## src/rtl/rf_refill_writer.sv

```systemverilog
// ---------------------------------------------------------------------------
// rf_refill_writer
//
// Fills a small register file from memory one cache-line-sized block at a
// time, and can also clear the whole register file to zero.
//
//   IDLE   : waits for work. A flush request wins over a refill request.
//   FLUSH  : writes zero to every word, address 0 .. NUM_WORDS-1, one word
//            per cycle. flush_ack_o pulses in the cycle after the last write.
//   REFILL : issues BEATS memory beat requests for the latched line, and
//            writes each response into the register file as it arrives.
//            refill_done_o pulses in the cycle after the last beat is written.
//
// Handshakes (valid/ready): a transfer on refill_req_i/refill_gnt_o or on
// mem_req_o/mem_gnt_i happens on a rising edge where both are high. The
// requester holds its request and payload stable until that edge. Memory
// responses (mem_rvalid_i) have no back-pressure and come back in order,
// one per granted request.
//
// Ports
//   clk, rst_n          clock, asynchronous active-low reset
//   flush_req_i         level request to zero the register file
//   flush_ack_o         one-cycle pulse, flush complete
//   refill_req_i        refill request (valid)
//   refill_gnt_o        refill request accepted (ready)
//   refill_addr_i       byte address anywhere inside the line to fetch
//   refill_idx_i        destination line index in the register file
//   refill_done_o       one-cycle pulse, last beat of the line written
//   mem_req_o/addr_o    memory beat request and its byte address
//   mem_gnt_i           memory accepted the beat request
//   mem_rvalid_i/rdata  in-order response data
//   wr_en_o/addr_o/data register-file write port (writes on the same edge)
//   busy_o              high whenever the FSM is not in IDLE
//   fsm_state_o         current FSM state (debug): 0 IDLE, 1 FLUSH, 2 REFILL
// ---------------------------------------------------------------------------
module rf_refill_writer #(
  parameter int ADDR_WIDTH       = 5,
  parameter int DATA_WIDTH       = 32,
  parameter int BEATS_LOG2       = 2,
  parameter int FETCH_ADDR_WIDTH = 32
) (
  input  logic                             clk,
  input  logic                             rst_n,
  input  logic                             flush_req_i,
  output logic                             flush_ack_o,
  input  logic                             refill_req_i,
  output logic                             refill_gnt_o,
  input  logic [FETCH_ADDR_WIDTH-1:0]      refill_addr_i,
  input  logic [ADDR_WIDTH-BEATS_LOG2-1:0] refill_idx_i,
  output logic                             refill_done_o,
  output logic                             mem_req_o,
  output logic [FETCH_ADDR_WIDTH-1:0]      mem_addr_o,
  input  logic                             mem_gnt_i,
  input  logic                             mem_rvalid_i,
  input  logic [DATA_WIDTH-1:0]            mem_rdata_i,
  output logic                             wr_en_o,
  output logic [ADDR_WIDTH-1:0]            wr_addr_o,
  output logic [DATA_WIDTH-1:0]            wr_data_o,
  output logic                             busy_o,
  output logic [1:0]                       fsm_state_o
);

  localparam int BEATS      = 1 << BEATS_LOG2;
  localparam int BYTES_LOG2 = $clog2(DATA_WIDTH / 8);
  localparam int LINE_LOG2  = BYTES_LOG2 + BEATS_LOG2;
  localparam int CNT_W      = BEATS_LOG2 + 1;
  localparam int IDX_W      = ADDR_WIDTH - BEATS_LOG2;

  // One extra counter bit so "all BEATS issued" is distinguishable from 0.
  localparam logic [CNT_W-1:0]            BEATS_CNT  = CNT_W'(BEATS);
  localparam logic [CNT_W-1:0]            LAST_BEAT  = CNT_W'(BEATS - 1);
  localparam logic [ADDR_WIDTH-1:0]       FLUSH_LAST = '1;
  // Clears the byte-in-beat and beat-in-line bits of the refill address.
  localparam logic [FETCH_ADDR_WIDTH-1:0] LINE_MASK  = {FETCH_ADDR_WIDTH{1'b1}} << LINE_LOG2;

  typedef enum logic [1:0] {
    ST_IDLE   = 2'd0,
    ST_FLUSH  = 2'd1,
    ST_REFILL = 2'd2
  } state_t;

  state_t                      state_q, state_d;
  logic [ADDR_WIDTH-1:0]       flush_cnt_q;
  logic [CNT_W-1:0]            req_cnt_q;
  logic [CNT_W-1:0]            rsp_cnt_q;
  logic [FETCH_ADDR_WIDTH-1:0] base_q;
  logic [IDX_W-1:0]            idx_q;
  logic                        done_q;
  logic                        ack_q;

  logic                        refill_accept;
  logic                        req_fire;
  logic                        rsp_fire;
  logic                        rsp_last;
  logic                        flush_last;
  logic [FETCH_ADDR_WIDTH-1:0] beat_off;
  logic                        spurious_rsp;

  assign beat_off      = FETCH_ADDR_WIDTH'(req_cnt_q) << BYTES_LOG2;
  assign refill_accept = refill_gnt_o;
  assign rsp_last      = (rsp_cnt_q == LAST_BEAT);
  assign flush_last    = (flush_cnt_q == FLUSH_LAST);

  // A response that does not match an outstanding request is dropped.
  assign spurious_rsp  = mem_rvalid_i & ~rsp_fire;

  // -------------------------------------------------------------------------
  // FSM: state register
  // -------------------------------------------------------------------------
  always_ff @(posedge clk or negedge rst_n) begin
    if (!rst_n) begin
      state_q <= ST_IDLE;
    end else begin
      state_q <= state_d;
    end
  end

  // -------------------------------------------------------------------------
  // FSM: next state
  // -------------------------------------------------------------------------
  always_comb begin
    state_d = state_q;
    case (state_q)
      ST_IDLE: begin
        if (flush_req_i) begin
          state_d = ST_FLUSH;
        end else if (refill_accept) begin
          state_d = ST_REFILL;
        end
      end
      ST_FLUSH: begin
        if (flush_last) begin
          state_d = ST_IDLE;
        end
      end
      ST_REFILL: begin
        // A pending flush is left alone until the line is complete.
        if (rsp_fire && rsp_last) begin
          state_d = ST_IDLE;
        end
      end
      default: state_d = ST_IDLE;
    endcase
  end

  // -------------------------------------------------------------------------
  // FSM: outputs
  // -------------------------------------------------------------------------
  always_comb begin
    refill_gnt_o = 1'b0;
    mem_req_o    = 1'b0;
    mem_addr_o   = '0;
    wr_en_o      = 1'b0;
    wr_addr_o    = '0;
    wr_data_o    = '0;
    req_fire     = 1'b0;
    rsp_fire     = 1'b0;
    case (state_q)
      ST_IDLE: begin
        // rst_n gates the grant so every output is low while in reset.
        refill_gnt_o = rst_n & refill_req_i & ~flush_req_i;
      end
      ST_FLUSH: begin
        wr_en_o   = 1'b1;
        wr_addr_o = flush_cnt_q;
      end
      ST_REFILL: begin
        // The address only depends on req_cnt_q, so it holds while stalled.
        if (req_cnt_q < BEATS_CNT) begin
          mem_req_o  = 1'b1;
          mem_addr_o = base_q + beat_off;
        end
        req_fire = mem_req_o & mem_gnt_i;
        if (mem_rvalid_i && (rsp_cnt_q != req_cnt_q)) begin
          rsp_fire  = 1'b1;
          wr_en_o   = 1'b1;
          wr_addr_o = {idx_q, rsp_cnt_q[BEATS_LOG2-1:0]};
          wr_data_o = mem_rdata_i;
        end
      end
      default: ;
    endcase
  end

  assign busy_o        = (state_q != ST_IDLE);
  assign flush_ack_o   = ack_q;
  assign refill_done_o = done_q;
  assign fsm_state_o   = state_q;

  // -------------------------------------------------------------------------
  // Datapath: counters, latched request, completion pulses
  // -------------------------------------------------------------------------
  always_ff @(posedge clk or negedge rst_n) begin
    if (!rst_n) begin
      flush_cnt_q <= '0;
      req_cnt_q   <= '0;
      rsp_cnt_q   <= '0;
      base_q      <= '0;
      idx_q       <= '0;
      done_q      <= 1'b0;
      ack_q       <= 1'b0;
    end else begin
      done_q <= rsp_fire & rsp_last;
      ack_q  <= (state_q == ST_FLUSH) & flush_last;

      if (state_q == ST_FLUSH) begin
        flush_cnt_q <= flush_cnt_q + 1'b1;
      end else begin
        flush_cnt_q <= '0;
      end

      if (state_q == ST_IDLE) begin
        if (refill_accept) begin
          base_q    <= refill_addr_i & LINE_MASK;
          idx_q     <= refill_idx_i;
          req_cnt_q <= '0;
          rsp_cnt_q <= '0;
        end
      end else if (state_q == ST_REFILL) begin
        // Grant and response in the same cycle each advance their counter.
        if (req_fire) begin
          req_cnt_q <= req_cnt_q + 1'b1;
        end
        if (rsp_fire) begin
          rsp_cnt_q <= rsp_cnt_q + 1'b1;
        end
      end
    end
  end

  // Response with nothing outstanding: dropped, but reported in simulation.
  always_ff @(posedge clk) begin
    if (rst_n) begin
      assert (!spurious_rsp)
        else $warning("rf_refill_writer: response without outstanding request ignored");
    end
  end

endmodule

```

## config.mk

```make
export PLATFORM = asap7
export DESIGN_NAME = rf_refill_writer
export DESIGN_NICKNAME = d
export VERILOG_FILES = /design/src/rtl/rf_refill_writer.sv
export SDC_FILE = /design/constraint.sdc
export NUM_CORES = 1
export LEC_CHECK = 0
export BUFFER_PORTS_ARGS = -buffer_cell BUFx3_ASAP7_75t_R
export CAP_MARGIN = 15
export CORE_ASPECT_RATIO = 0.9
export CORE_MARGIN = 1.2
export CORE_UTILIZATION = 44
export CORNER = WC
export DETAILED_ROUTE_END_ITERATION = 8
export GPL_TIMING_DRIVEN = 0
export HOLD_SLACK_MARGIN = 15.0
export PLACE_DENSITY = 0.79
export SYNTH_ARGS = -nofsm -noshare
export SYNTH_HDL_FRONTEND = slang
export SYNTH_SLANG_ARGS = --single-unit
```

## constraint.sdc

```tcl
# times in ps, capacitances in fF
create_clock -name clk -period 375 [get_ports clk]
set_input_delay 37.5 -clock clk [delete_from_list [all_inputs] [get_ports clk]]
set_output_delay 37.5 -clock clk [all_outputs]
set_load 2 [all_outputs]
```

After elaboration in Yosys (flattened, before gate mapping)
Index checks and enable logic that the tools add are counted.
W data, S select, Z words.
Word-level totals
  bits in read-only memories: 0
  memories: 0
  logic and storage cells: 66
  bits in registers: 46
  input bits: 73
  RAM bits: 0
  latch bits: 0
Operators by class
  bitwise gates (word level): 6
  $mul: 0
  shift operators: 0
  equal/unequal tests: 9
  $add $sub $neg: 4
  divide/modulo/power cells: 0
  muxes and demuxes: 27
  magnitude comparators: 1
  reduce and logical (&&, ||, !) cells: 11
Operator list (number)
  $mux W32: 4
  $add A32 B5 Y32: 1
  $mux W3: 7
  $mux W5: 2
  $pmux W5 S2: 1
  $reduce_and A3 Y1: 3
  $mux W2: 4
  $reduce_bool A2 Y1: 4
  $mux W1: 7
  $add A3 B1 Y3 const B: 2
  $ne A2 B2 Y1 const B: 3
  $pmux W2 S3: 1
  $add A5 B1 Y5 const B: 1
  $and A1 B1 Y1: 5
  $eq A5 B5 Y1 const B: 1
  $eq A3 B2 Y1 const B: 1
  $lt A3 B3 Y1 const B: 1
  $ne A3 B3 Y1: 1
  $ne A3 B3 Y1 const B: 1
  $eq A2 B1 Y1 const B: 1
  $eq A2 B2 Y1 const B: 1
  $logic_and A1 B1 Y1: 2
  $logic_not A2 Y1: 1
  $pmux W1 S2: 1
  other kinds (2): 2

Logic depth before layout (Yosys ltp)
Gate-level depths: netlist of the first run.
  word-level depth: 8
  gate-level depth with buffers: 8
  gate-level depth less buffers: 6

Worst setup path after synthesis of the first run
Ideal clock, no wire load.
  path kind: reg-to-output
  start: register base_q[16]
  end: output port mem_addr_o[26]
  path buffers: 0
  data arrival time: 369.2 ps
  cell stages (with the launch flop): 5
  required time: 337.5 ps
  slack: -31.7 ps
  cells stage by stage: DFFASRHQNx1 -> OR4x2 -> OR4x1 -> OR5x1 -> AOI21x1
On the way
  word-level cells in the longest chain between the ends: 3
Ends and longest elaborated chain
  start, declared: line 86  | logic [FETCH_ADDR_WIDTH-1:0] base_q;
  start signal, assigned: line 214  | base_q <= refill_addr_i & LINE_MASK;
  $add A32 B5 Y32: line 171  | mem_addr_o = base_q + beat_off;
  $mux W32: line 169  | if (req_cnt_q < BEATS_CNT) begin
  $mux W32: line 158  | case (state_q)
  end, declared: line 52  | output logic [FETCH_ADDR_WIDTH-1:0] mem_addr_o,
Every way passes these cells.

Final worst setup path of the first run
  start: register base_q[15]
  end: output port mem_addr_o[31]
The elaborated chain is that of the path after synthesis.

==> impl_results.md, run 1 <==
- CTS Sinks: 46
- Vias per cell: 6.67
- Part of the power in the clock network: 0.079
- Share of layout cells above drive strength 1: 0.596
- Detail Route Antenna Nets: 0
- Yosys Warn Count: 1
- Worst setup path category: flop to output pin
- Max Transition Viols Final: 0
- Wirelength, routed: approximately 1.6 mm
- Fin area: 74.2 um^2
- WL/cell: 2.31 um
- Rel. slew slack: 0.628
- P_sw: 0.000263 W
- Post-DP HPWL: ~830 um
- CP max stage cell: DFFASRHQNx1
- GPL Wtd Cong: 0.546
- CP arrival: about 530 ps
- Placed cell area: 56.5 um^2
- Worst r2r path cells: 11
- Register area share after synthesis: 0.441
- Initial core utilization: 0.460
- Core Footprint: between 80 and 90 um^2
- CP Max Fanout: 5
- Largest net degree at the start of global routing: 47
- Reg-to-reg startpoint: fsm_state_o[0]$_DFFE_PN0P_
- First-iteration detailed-routing DRC count: 174
- Reg clk slew, reported paths: 67 ps
- Critical Path Source Type: flop
- Final Hold Vio Count: 0
- Post-synth top cells: DFFASRHQNx1 (46), NOR2x1 (46), AND3x1 (42)
- Drc violations: 0
- Synth top area cells: DFFASRHQNx1 (44%), NOR2x1 (10%), AND3x1 (9.3%)
- Worst EP required: 338 ps
- CTS tree: built
- Combinational share of power: 0.558
- Grt ovf: 0
- Clk Latency, worst-skew pair: slightly below 90 ps
- Prevailing post-synth register cell: DFFASRHQNx1
- Crit. Startpoint: base_q[15]$_DFFE_PN0P_
- Top-Level Pins: 150
- Fillers: between 300 and 400
- Final #Nets: about 700
- Mapped Avg Cell Area: 0.140 um^2
- Synthesized area: 39.5 um^2
- Worst Skew: approximately 11 ps
- Violated checks: setup timing
- P_leak: 1220 nW
- Unrepaired setup endpoints after global routing: true
- Critical Path End: mem_addr_o[31]
- FFs w/ async S/R, synth: 1.00
- Hold Crit Depth: 4
- Final Cycle Share: 1.51
- Sw Ratio: 0.388
- Via count: 4,592
- Row count: 32
- Syn-to-layout area delta: 87.9%
- N_diodes: 0
- IO buf count: 143
- Reg-to-reg endpoint: base_q[12]$_DFFE_PN0P_
- Cells after synthesis: 283
- Hold Path Class: input pin to flop
- Reg-to-reg slack, setup: -77 ps
- Hold slack: 19.3 ps
- Min cycle time layout: 566 ps
- #FFs+latches synth: 46
- Max_cap viols: 0
- Pint: 0.000414 W
- Flip-flop and latch area: around 17 um^2
- Vias in the first global route: 4,112
- Die Y: between 10 and 15 um
- Full die area: 141 um^2
- Worst-case clock buffer depth: 2
- CTS buffer count: 5
- Pwr dens: 9130 nW/um^2
- Final setup margin: -191 ps
- Total GRT Usage: 0.117
- Crit path capture type: output pin
- Peak VDD IR: 0.00467 V
- CTS Root Cell: BUFx2
- Cell chain of the critical path: OR4x1 > OR4x1 > BUFx3 > OR3x1 > AOI21x1 > BUFx3
- Yosys top cell area share: 0.441
- DIE WIDTH: roughly 12 um
- Multi-input gate area: 21.2 um^2
- Run status: finished with violations
- Yosys cell types: 35
- Sequential power share: 0.363
- Cell type with the largest total area after synthesis: DFFASRHQNx1
- First-pass GRT wire length: about 2 mm
- Critical Path Max Stage Delay: 131 ps
- Fmax: ~1.8 GHz
- Final setup viols: 110
- First drt pass iteration count: 3
- # H-tree levels: 2
- Worst-margin pin slew: approximately 120 ps
-- cells in the final DEF (no fill, tap or decap), types with 4 or more instances in the layout --
master / n
AND3x1: 42
OA21x2: 5
AND2x4: 5
BUFx2: 115
NAND2x1: 8
NOR2x1: 21
XOR2x2: 4
BUFx12f: 17
BUFx3: 148
OR3x1: 12
NOR2x2: 25
AO21x1: 33
AOI21x1: 10
BUFx6f: 33
OR5x1: 4
NAND2x2: 4
DFFASRHQNx1: 46
OAI22x1: 6
INVx1: 12
TIEHIx1: 46
OR4x1: 5
-- worst max-delay path, delay by kind of cell (launching register included) --
kind,cells,cell delay [ps]
AOI/OAI and AO/OA,1,22
buffers and inverters,2,78
DFF,1,131
and+or+nand+nor,3,209
-- worst min-delay path by stage --
| stage | start | end | slack [ps] |
|---|---|---|---|
| 2_1_floorplan | rst_n | base_q[10]$_DFFE_PN0P_ | 9 |
| 3_3_place_gp | refill_addr_i[15] | base_q[15]$_DFFE_PN0P_ | 71 |
| 3_5_place_dp | refill_addr_i[11] | base_q[11]$_DFFE_PN0P_ | 72 |
| 4_1_cts | refill_addr_i[24] | base_q[24]$_DFFE_PN0P_ | 17 |
| 5_1_grt | refill_addr_i[25] | base_q[25]$_DFFE_PN0P_ | 14 |
| 6_report | refill_addr_i[7] | base_q[7]$_DFFE_PN0P_ | 19 |
-- per-stage QoR --
step,setup TNS (ps),power (W),worst slack [ps],utilization,std cells
floorplan,-176,0.000416,-29.8,-,329
global placement,-2847,0.000466,-70.8,0.658,536
detailed placement,-3258,0.000471,-70.7,0.658,536
CTS,-8636,0.000580,-171,0.804,650
global route,-11892,0.000693,-199,0.865,688
finish,-10925,0.000678,-191,0.865,688
-- logic make-up (layout without fill, tap and decap cells) --
logic type / count (synthesis) / after routing / share of synthesized area
XOR/XNOR: 4 / 4 / 0.0162
buffers and inverters: 37 / 331 / 0.0731
other: 2 / 48 / 0.00221
AO/OA/AOI/OAI: 61 / 61 / 0.159
AND/OR/NAND/NOR: 133 / 134 / 0.308
flip-flops: 46 / 46 / 0.441
-- flip-flops by register name (all words and copies together), names as in the netlist --
register / flops
rsp_cnt_q: 3
fsm_state_o: 2
flush_cnt_q: 5
flush_ack_o: 1
base_q: 28
idx_q: 3
refill_done_o: 1
req_cnt_q: 3
-- routing by layer --
metal,global-route usage,vias up,routed length (um)
M1,-,1598,-
M2,0.237,2381,458
M3,0.246,485,816
M4,0.0322,128,194
M5,0.0532,0,116
M6,0,0,0
M7,0,-,0
-- timing repair --
item                                   in CTS  in global routing
hold buffers                               67                 14
pin swaps                                  14                 55
setup buffers                              31                 28
setup endpoints to repair                 104                109
gates cloned                                8                  4
endpoints found under the hold margin      81                 16
-- area by class of cell --
type,instances,area share
tie cells,48,0.0283
well taps,64,0.0251
inverters,16,0.0120
repair buffers,288,0.364
multi-input cells,199,0.285
plain buffers,19,0.0422
flip-flops and latches,46,0.235
clock buffers,6,0.00589
clock inverters,2,0.00216
-- power groups by stage --
stage / combinational (W) / sequential [W] / clock (W)
floorplan: 0.000175 / 0.000241 / 0
global placement: 0.000217 / 0.000249 / 0
detailed placement: 0.000220 / 0.000251 / 0
CTS: 0.000285 / 0.000243 / 0.0000524
global route: 0.000389 / 0.000248 / 0.0000562
finish: 0.000378 / 0.000246 / 0.0000536
Power figures use the tool's default switching activity.
==> run 2, diff against run 1 <==
--- a/config.mk
+++ b/config.mk
@@ -8,13 +8,15 @@
 export BUFFER_PORTS_ARGS = -buffer_cell BUFx3_ASAP7_75t_R
 export CAP_MARGIN = 15
 export CORE_ASPECT_RATIO = 0.9
-export CORE_MARGIN = 1.2
+export CORE_MARGIN = 2.5
 export CORE_UTILIZATION = 44
 export CORNER = WC
 export DETAILED_ROUTE_END_ITERATION = 8
 export GPL_TIMING_DRIVEN = 0
 export HOLD_SLACK_MARGIN = 15.0
 export PLACE_DENSITY = 0.79
+export SETUP_SLACK_MARGIN = 20.0
 export SYNTH_ARGS = -nofsm -noshare
 export SYNTH_HDL_FRONTEND = slang
 export SYNTH_SLANG_ARGS = --single-unit
+export TNS_END_PERCENT = 5
==> impl_results.md, run 2 (synthesized netlist as in run 1, its figures left out) <==
- Run status: finished with violations (unchanged)
- Violated checks: setup timing (unchanged)
- Min cycle time layout: 532 ps (was 566 ps)
- Pint: 0.000368 W (was 0.000414 W)
- Unrepaired setup endpoints after global routing: true (unchanged)
- Die Y: 14.0 um (was 11.4 um)
- P_leak: 913 nW (was 1220 nW)
- Fin util: 0.757 (was 0.865)
- Non-Filler Instances: 641 (was 688)
- Worst setup path category: flop to output pin (unchanged)
- Fin area: 65.0 um^2 (was 74.2 um^2)
- Crit path capture type: output pin (unchanged)
- Cells after DPL: 536 (unchanged)
- Part of the power in the clock network: 0.086 (was 0.079)
- GPL Wtd Cong: 0.550 (was 0.546)
- First-pass GRT wire length: 1.92 mm (was 2.05 mm)
- Grt ovf: 0 (unchanged)
- Fmax: 1.88 GHz (was 1.77 GHz)
- Max Transition Viols Final: 0 (unchanged)
- Max reg flops: 28 (unchanged)
- Post-DP HPWL: 1.01 mm (was 826 um)
- Row count: 32 (unchanged)
- Detail Route Antenna Nets: 0 (unchanged)
- CP Max Fanout: 6 (was 5)
- Hold slack: 20.0 ps (was 19.3 ps)
- Top Registers: base_q: 28 flops, flush_cnt_q: 5 flops (unchanged)
- Reg clk slew, reported paths: 63 ps (was 67 ps)
- P_sw: 0.000217 W (was 0.000263 W)
- Wl on M2: 384 um (was 458 um)
- First-iteration detailed-routing DRC count: 60 (was 174)
- Vias per cell: 6.17 (was 6.67)
- Drc violations: 0 (unchanged)
- Vias in the first global route: 3,669 (was 4,112)
- CTS tree: built (unchanged)
- DIE WIDTH: 15.0 um (was 12.4 um)
- Pwr dens: 9020 nW/um^2 (was 9130 nW/um^2)
- Full die area: 210 um^2 (was 141 um^2)
- Peak VDD IR: 0.00451 V (was 0.00467 V)
- Critical Path Source Type: flop (unchanged)
- Reg-to-reg slack, setup: -67 ps (was -77 ps)
- WL/cell: 2.08 um (was 2.31 um)
- Worst-case clock buffer depth: 2 (unchanged)
- CP arrival: 494 ps (was 528 ps)
- Pre-CTS setup slack: -71.5 ps (was -70.7 ps)
- Via count: 3,955 (was 4,592)
- WL M3: 655 um (was 816 um)
- CTS Root Cell: BUFx2 (unchanged)
- CTS Sinks: 46 (unchanged)
- M4 WL: 135 um (was 194 um)
- IO buf count: 143 (unchanged)
- Top-Level Pins: 150 (unchanged)
- Final setup margin: -157 ps (was -191 ps)
- Reg-to-reg startpoint: fsm_state_o[1]$_DFFE_PN0P_ (was fsm_state_o[0]$_DFFE_PN0P_)
- N_diodes: 0 (unchanged)
- Reg with most FFs: base_q (unchanged)
- Syn-to-layout area delta: 64.5% (was 87.9%)
- Worst r2r path cells: 8 (was 11)
- Worst-margin pin slew: 126 ps (was 119 ps)
- Share of layout cells above drive strength 1: 0.516 (was 0.596)
- Final Hold Vio Count: 0 (unchanged)
- Sequential power share: 0.401 (was 0.363)
- Hold Path Class: input pin to asynchronous set/reset pin (was input pin to flop)
- Final #Nets: 649 (was 696)
- Combinational share of power: 0.513 (was 0.558)
- Rel. slew slack: 0.605 (was 0.628)
- Worst EP required: 338 ps (about the same)
- Final Cycle Share: 1.42 (was 1.51)
- Largest net degree at the start of global routing: 47 (unchanged)
- # H-tree levels: 2 (unchanged)
- Reg-to-reg endpoint: req_cnt_q[1]$_DFFE_PN0P_ (was base_q[12]$_DFFE_PN0P_)
- Max_cap viols: 0 (unchanged)
- Total GRT Usage: 0.0715 (was 0.117)
- CTS buffer count: 5 (unchanged)
- Clk Latency, worst-skew pair: 82 ps (was 88 ps)
- First drt pass iteration count: 3 (unchanged)
- Most common cell after layout, fill and taps aside: BUFx3 (unchanged)
- Worst Skew: 9.75 ps (was 11.5 ps)
- Initial core utilization: 0.460 (unchanged)
- Wirelength, routed: 1.33 mm (was 1.59 mm)
- Final setup viols: 107 (was 110)
- Core Footprint: 85.8 um^2 (unchanged)
- Placed cell area: 56.2 um^2 (was 56.5 um^2)
- Commonest cells after routing, fill and taps aside: BUFx3 (146), BUFx2 (102), NOR2x1 (46), DFFASRHQNx1 (46), TIEHIx1 (46) (was BUFx3 (148), BUFx2 (115), DFFASRHQNx1 (46), TIEHIx1 (46), AND3x1 (42))
- Sw Ratio: 0.370 (was 0.388)
==> run 2: worst max-delay path: stages (launching register included) <==
cell and delay, ps:
DFFASRHQNx1 108, OR5x1 83, OR4x1 87, OR5x1 82
AOI21x1 21, BUFx3 32
==> run 2: worst max path at each step <==
stage	start	end	depth (start not counted)
6_report	base_q[8]$_DFFE_PN0P_	mem_addr_o[26]	5
5_1_grt	req_cnt_q[2]$_DFFE_PN0P_	mem_addr_o[26]	6
4_1_cts	req_cnt_q[2]$_DFFE_PN0P_	mem_addr_o[26]	6
3_5_place_dp	base_q[8]$_DFFE_PN0P_	mem_addr_o[26]	5
3_3_place_gp	base_q[8]$_DFFE_PN0P_	mem_addr_o[26]	5
2_1_floorplan	base_q[8]$_DFFE_PN0P_	mem_addr_o[26]	4
==> run 2: cell type report <==
cell class / instances / area [um^2]
buffer: 21 / 2.97
clock buffer: 7 / 0.510
clock inverter: 1 / 0.0729
fill: 415 / 20.8
inverter: 16 / 0.831
multi-input combinational: 198 / 19.4
sequential: 46 / 17.4
tap: 64 / 1.87
tie: 48 / 2.10
timing repair buffer: 240 / 19.8
==> run 2: power by group through the flow <==
stage | Clock, W | Sequential (W) | Combinational, W
2_1_floorplan | 0 | 0.000241 | 0.000175
3_3_place_gp | 0 | 0.000249 | 0.000217
3_5_place_dp | 0 | 0.000251 | 0.000221
4_1_cts | 0.0000507 | 0.000235 | 0.000276
5_1_grt | 0.0000542 | 0.000239 | 0.000315
6_report | 0.0000502 | 0.000235 | 0.000301
==> run 2: what timing repair did <==
item                                   CTS  global route
setup endpoints to repair              110           112
cloned                                   1             1
setup buffers                           18             9
hold buffers                            67             1
endpoints found under the hold margin   79             1
pin swaps                               17            17
==> run 2: per-layer routing <==
metal,GRT usage,vias to the layer above,share of wire
M1,-,1503,-
M2,0.121,2018,0.29
M3,0.150,307,0.49
M4,0.0290,127,0.10
M5,0.0496,0,0.12
M6,0,0,0
M7,0,-,0
==> run 2: stage by stage <==
| stage | setup TNS [ps] | total power (W) |
|---|---|---|
| floorplan | -490 | 0.000416 |
| finish | -9915 | 0.000586 |
| CTS | -9630 | 0.000562 |
| global route | -11710 | 0.000608 |
| global placement | -3451 | 0.000466 |
| detailed placement | -3683 | 0.000471 |
==> run 3, diff against run 2 <==
--- a/config.mk
+++ b/config.mk
@@ -12,9 +12,10 @@
 export CORE_UTILIZATION = 44
 export CORNER = WC
 export DETAILED_ROUTE_END_ITERATION = 8
-export GPL_TIMING_DRIVEN = 0
+export GPL_TIMING_DRIVEN = 1
 export HOLD_SLACK_MARGIN = 15.0
-export PLACE_DENSITY = 0.79
+export PLACE_DENSITY_LB_ADDON = 0.25
+export RECOVER_POWER = 100
 export SETUP_SLACK_MARGIN = 20.0
 export SYNTH_ARGS = -nofsm -noshare
 export SYNTH_HDL_FRONTEND = slang
==> impl_results.md, run 3 (synthesized netlist as in run 1, its figures left out) <==
- CTS Sinks: 46 (unchanged)
- Fin area: 65.4 um^2 (was 65.0 um^2)
- Non-Filler Instances: 650 (was 641)
- Reg with most FFs: base_q (unchanged)
- P_leak: 900 nW (was 913 nW)
- Min cycle time layout: 516 ps (was 532 ps)
- Final #Nets: 658 (was 649)
- Rel. slew slack: 0.0458 (was 0.605)
- Pwr dens: 9410 nW/um^2 (was 9020 nW/um^2)
- Most Crowded Layer GR: M3 (unchanged)
- M3 GRT Util: 0.152 (was 0.150)
- Top Registers: base_q: 28 flops, flush_cnt_q: 5 flops (unchanged)
- Post-DP HPWL: 1.03 mm (was 1.01 mm)
- Placed cell area: 58.1 um^2 (was 56.2 um^2)
- Worst setup path category: flop to output pin (unchanged)
- First-pass GRT wire length: 2.00 mm (was 1.92 mm)
- Fin util: 0.762 (was 0.757)
- Worst EP required: 338 ps (about the same)
- Core Footprint: 85.8 um^2 (unchanged)
- Reg clk slew, reported paths: 64 ps (was 63 ps)
- Die Y: 14.0 um (unchanged)
- Critical Path Source Type: flop (unchanged)
- Full die area: 210 um^2 (unchanged)
- Fmax: 1.94 GHz (was 1.88 GHz)
- Hold Path Class: input pin to flop (was input pin to asynchronous set/reset pin)
- Vias per cell: 6.16 (was 6.17)
- Run status: finished with violations (unchanged)
- Via count: 4,005 (was 3,955)
- Share of layout cells above drive strength 1: 0.526 (was 0.516)
- Unrepaired setup endpoints after global routing: true (unchanged)
- Cells after DPL: 564 (was 536)
- Worst Skew: 7.74 ps (was 9.75 ps)
- WL/cell: 2.06 um (was 2.08 um)
- Worst-margin pin slew: 305 ps (was 126 ps)
- # H-tree levels: 2 (unchanged)
- CTS Root Cell: BUFx2 (unchanged)
- Worst-case clock buffer depth: 2 (unchanged)
- M4 global-route usage: 0.0350 (was 0.0290)
- Wirelength, routed: 1.34 mm (was 1.33 mm)
- Final setup margin: -141 ps (was -157 ps)
- Vias in the first global route: 3,810 (was 3,669)
- Top-Level Pins: 150 (unchanged)
- Syn-to-layout area delta: 65.5% (was 64.5%)
- Commonest cells after routing, fill and taps aside: BUFx3 (145), BUFx2 (117), NOR2x1 (46), DFFASRHQNx1 (46), TIEHIx1 (46) (was BUFx3 (146), BUFx2 (102), NOR2x1 (46), DFFASRHQNx1 (46), TIEHIx1 (46))
- Pwr Total: 0.000615 W (was 0.000586 W)
- Drc violations: 0 (unchanged)
- CP arrival: 478 ps (was 494 ps)
- CTS tree: built (unchanged)
- DIE WIDTH: 15.0 um (unchanged)
- Fillers: 439 (was 415)
- CTS buffer count: 5 (unchanged)
- Row count: 32 (unchanged)
- Final setup viols: 100 (was 107)
- N_diodes: 0 (unchanged)
- CP Max Fanout: 6 (unchanged)
- Multi-input gate area: 19.4 um^2 (about the same)
- First drt pass iteration count: 4 (was 3)
- Peak VDD IR: 0.00389 V (was 0.00451 V)
- Total GRT Usage: 0.0748 (was 0.0715)
- Flip-flop and latch area: 17.4 um^2 (unchanged)
- Largest net degree at the start of global routing: 47 (unchanged)
- IO buf count: 143 (unchanged)
- Most common cell after layout, fill and taps aside: BUFx3 (unchanged)
- Max reg flops: 28 (unchanged)
- Violated checks: setup timing (unchanged)
- Crit path capture type: output pin (unchanged)
- Initial core utilization: 0.460 (unchanged)
- Detail Route Antenna Nets: 0 (unchanged)
- Max_cap viols: 0 (unchanged)
- Max Transition Viols Final: 0 (unchanged)
- First-iteration detailed-routing DRC count: 97 (was 60)
- GPL Wtd Cong: 0.559 (was 0.550)
- Final Hold Vio Count: 0 (unchanged)
- Final setup TNS: -7508 ps (was -9915 ps)
- Final Cycle Share: 1.37 (was 1.42)
- Grt ovf: 0 (unchanged)
- GR Util M2: 0.136 (was 0.121)
- Clk Latency, worst-skew pair: 84 ps (was 82 ps)
==> run 3: cell count changes in the layout (fill, tap and decap cells not counted), sizes merged <==
cell  before  now
BUF      268  277
==> run 3: area by class of cell <==
cell class	instances	area share
clock buffers	7	0.0118
clock inverters	1	0.00112
inverters	16	0.0112
multi-input cells	198	0.296
flip-flops and latches	46	0.267
well taps	64	0.0285
tie cells	48	0.0321
repair buffers	270	0.352
==> run 3: final timing paths <==
path / start / endpoint / slack (ps) / depth (start not counted)
setup / recovery: base_q[4]$_DFFE_PN0P_ / mem_addr_o[25] / -141 / 5
hold / removal: refill_addr_i[7] / base_q[7]$_DFFE_PN0P_ / 21 / 4
setup reg to reg: req_cnt_q[2]$_DFFE_PN0P_ / rsp_cnt_q[1]$_DFFE_PN0P_ / -39 / 8
hold reg to reg: idx_q[1]$_DFFE_PN0P_ / idx_q[1]$_DFFE_PN0P_ / 107 / 2
max in group asynchronous: rst_n / rsp_cnt_q[2]$_DFFE_PN0P_ / 237 / 3
min in group asynchronous: rst_n / base_q[21]$_DFFE_PN0P_ / 63 / 3
==> run 3: worst max-delay path, cell delays in order (launching register included) <==
cell and delay (ps):
DFFASRHQNx1 105, OR5x1 84, OR4x1 78, OR4x2 73, AOI21x1 20, BUFx3 31
==> run 3: stage by stage <==
stage	hold WS, ps	setup WS, ps
finish	21.2	-141
global route	15.4	-162
CTS	17.5	-143
detailed placement	72.2	-48.6
global placement	71.8	-47.0
floorplan	9.25	-29.8
==> run 3: report_power, final <==
group / leakage [nW] / total (W) / internal (W) / switching (W)
Combinational: 776 / 0.000332 / 0.000179 / 0.000153
Sequential: 109 / 0.000218 / 0.000184 / 0.0000343
Clock: 14.3 / 0.0000650 / 0.0000292 / 0.0000357
Total: 900 / 0.000615 / 0.000391 / 0.000223
==> run 3: what timing repair did <==
| action | in CTS | in global routing |
|---|---|---|
| hold endpoints to repair | 81 | 2 |
| gates cloned | 3 | 0 |
| resized for setup | 18 | 11 |
| pin swaps | 16 | 15 |
| endpoints found under the setup margin | 107 | 107 |
| setup buffers | 4 | 4 |
| hold buffers | 65 | 2 |
==> run 3: per-layer routing <==
layer  vias up  share of wire  wire length, um
M1        1521              -                -
M2        2073           0.30              405
M3         292           0.48              645
M4         119           0.11              146
M5           0           0.11              142
M6           0              0                0
M7           -              0                0
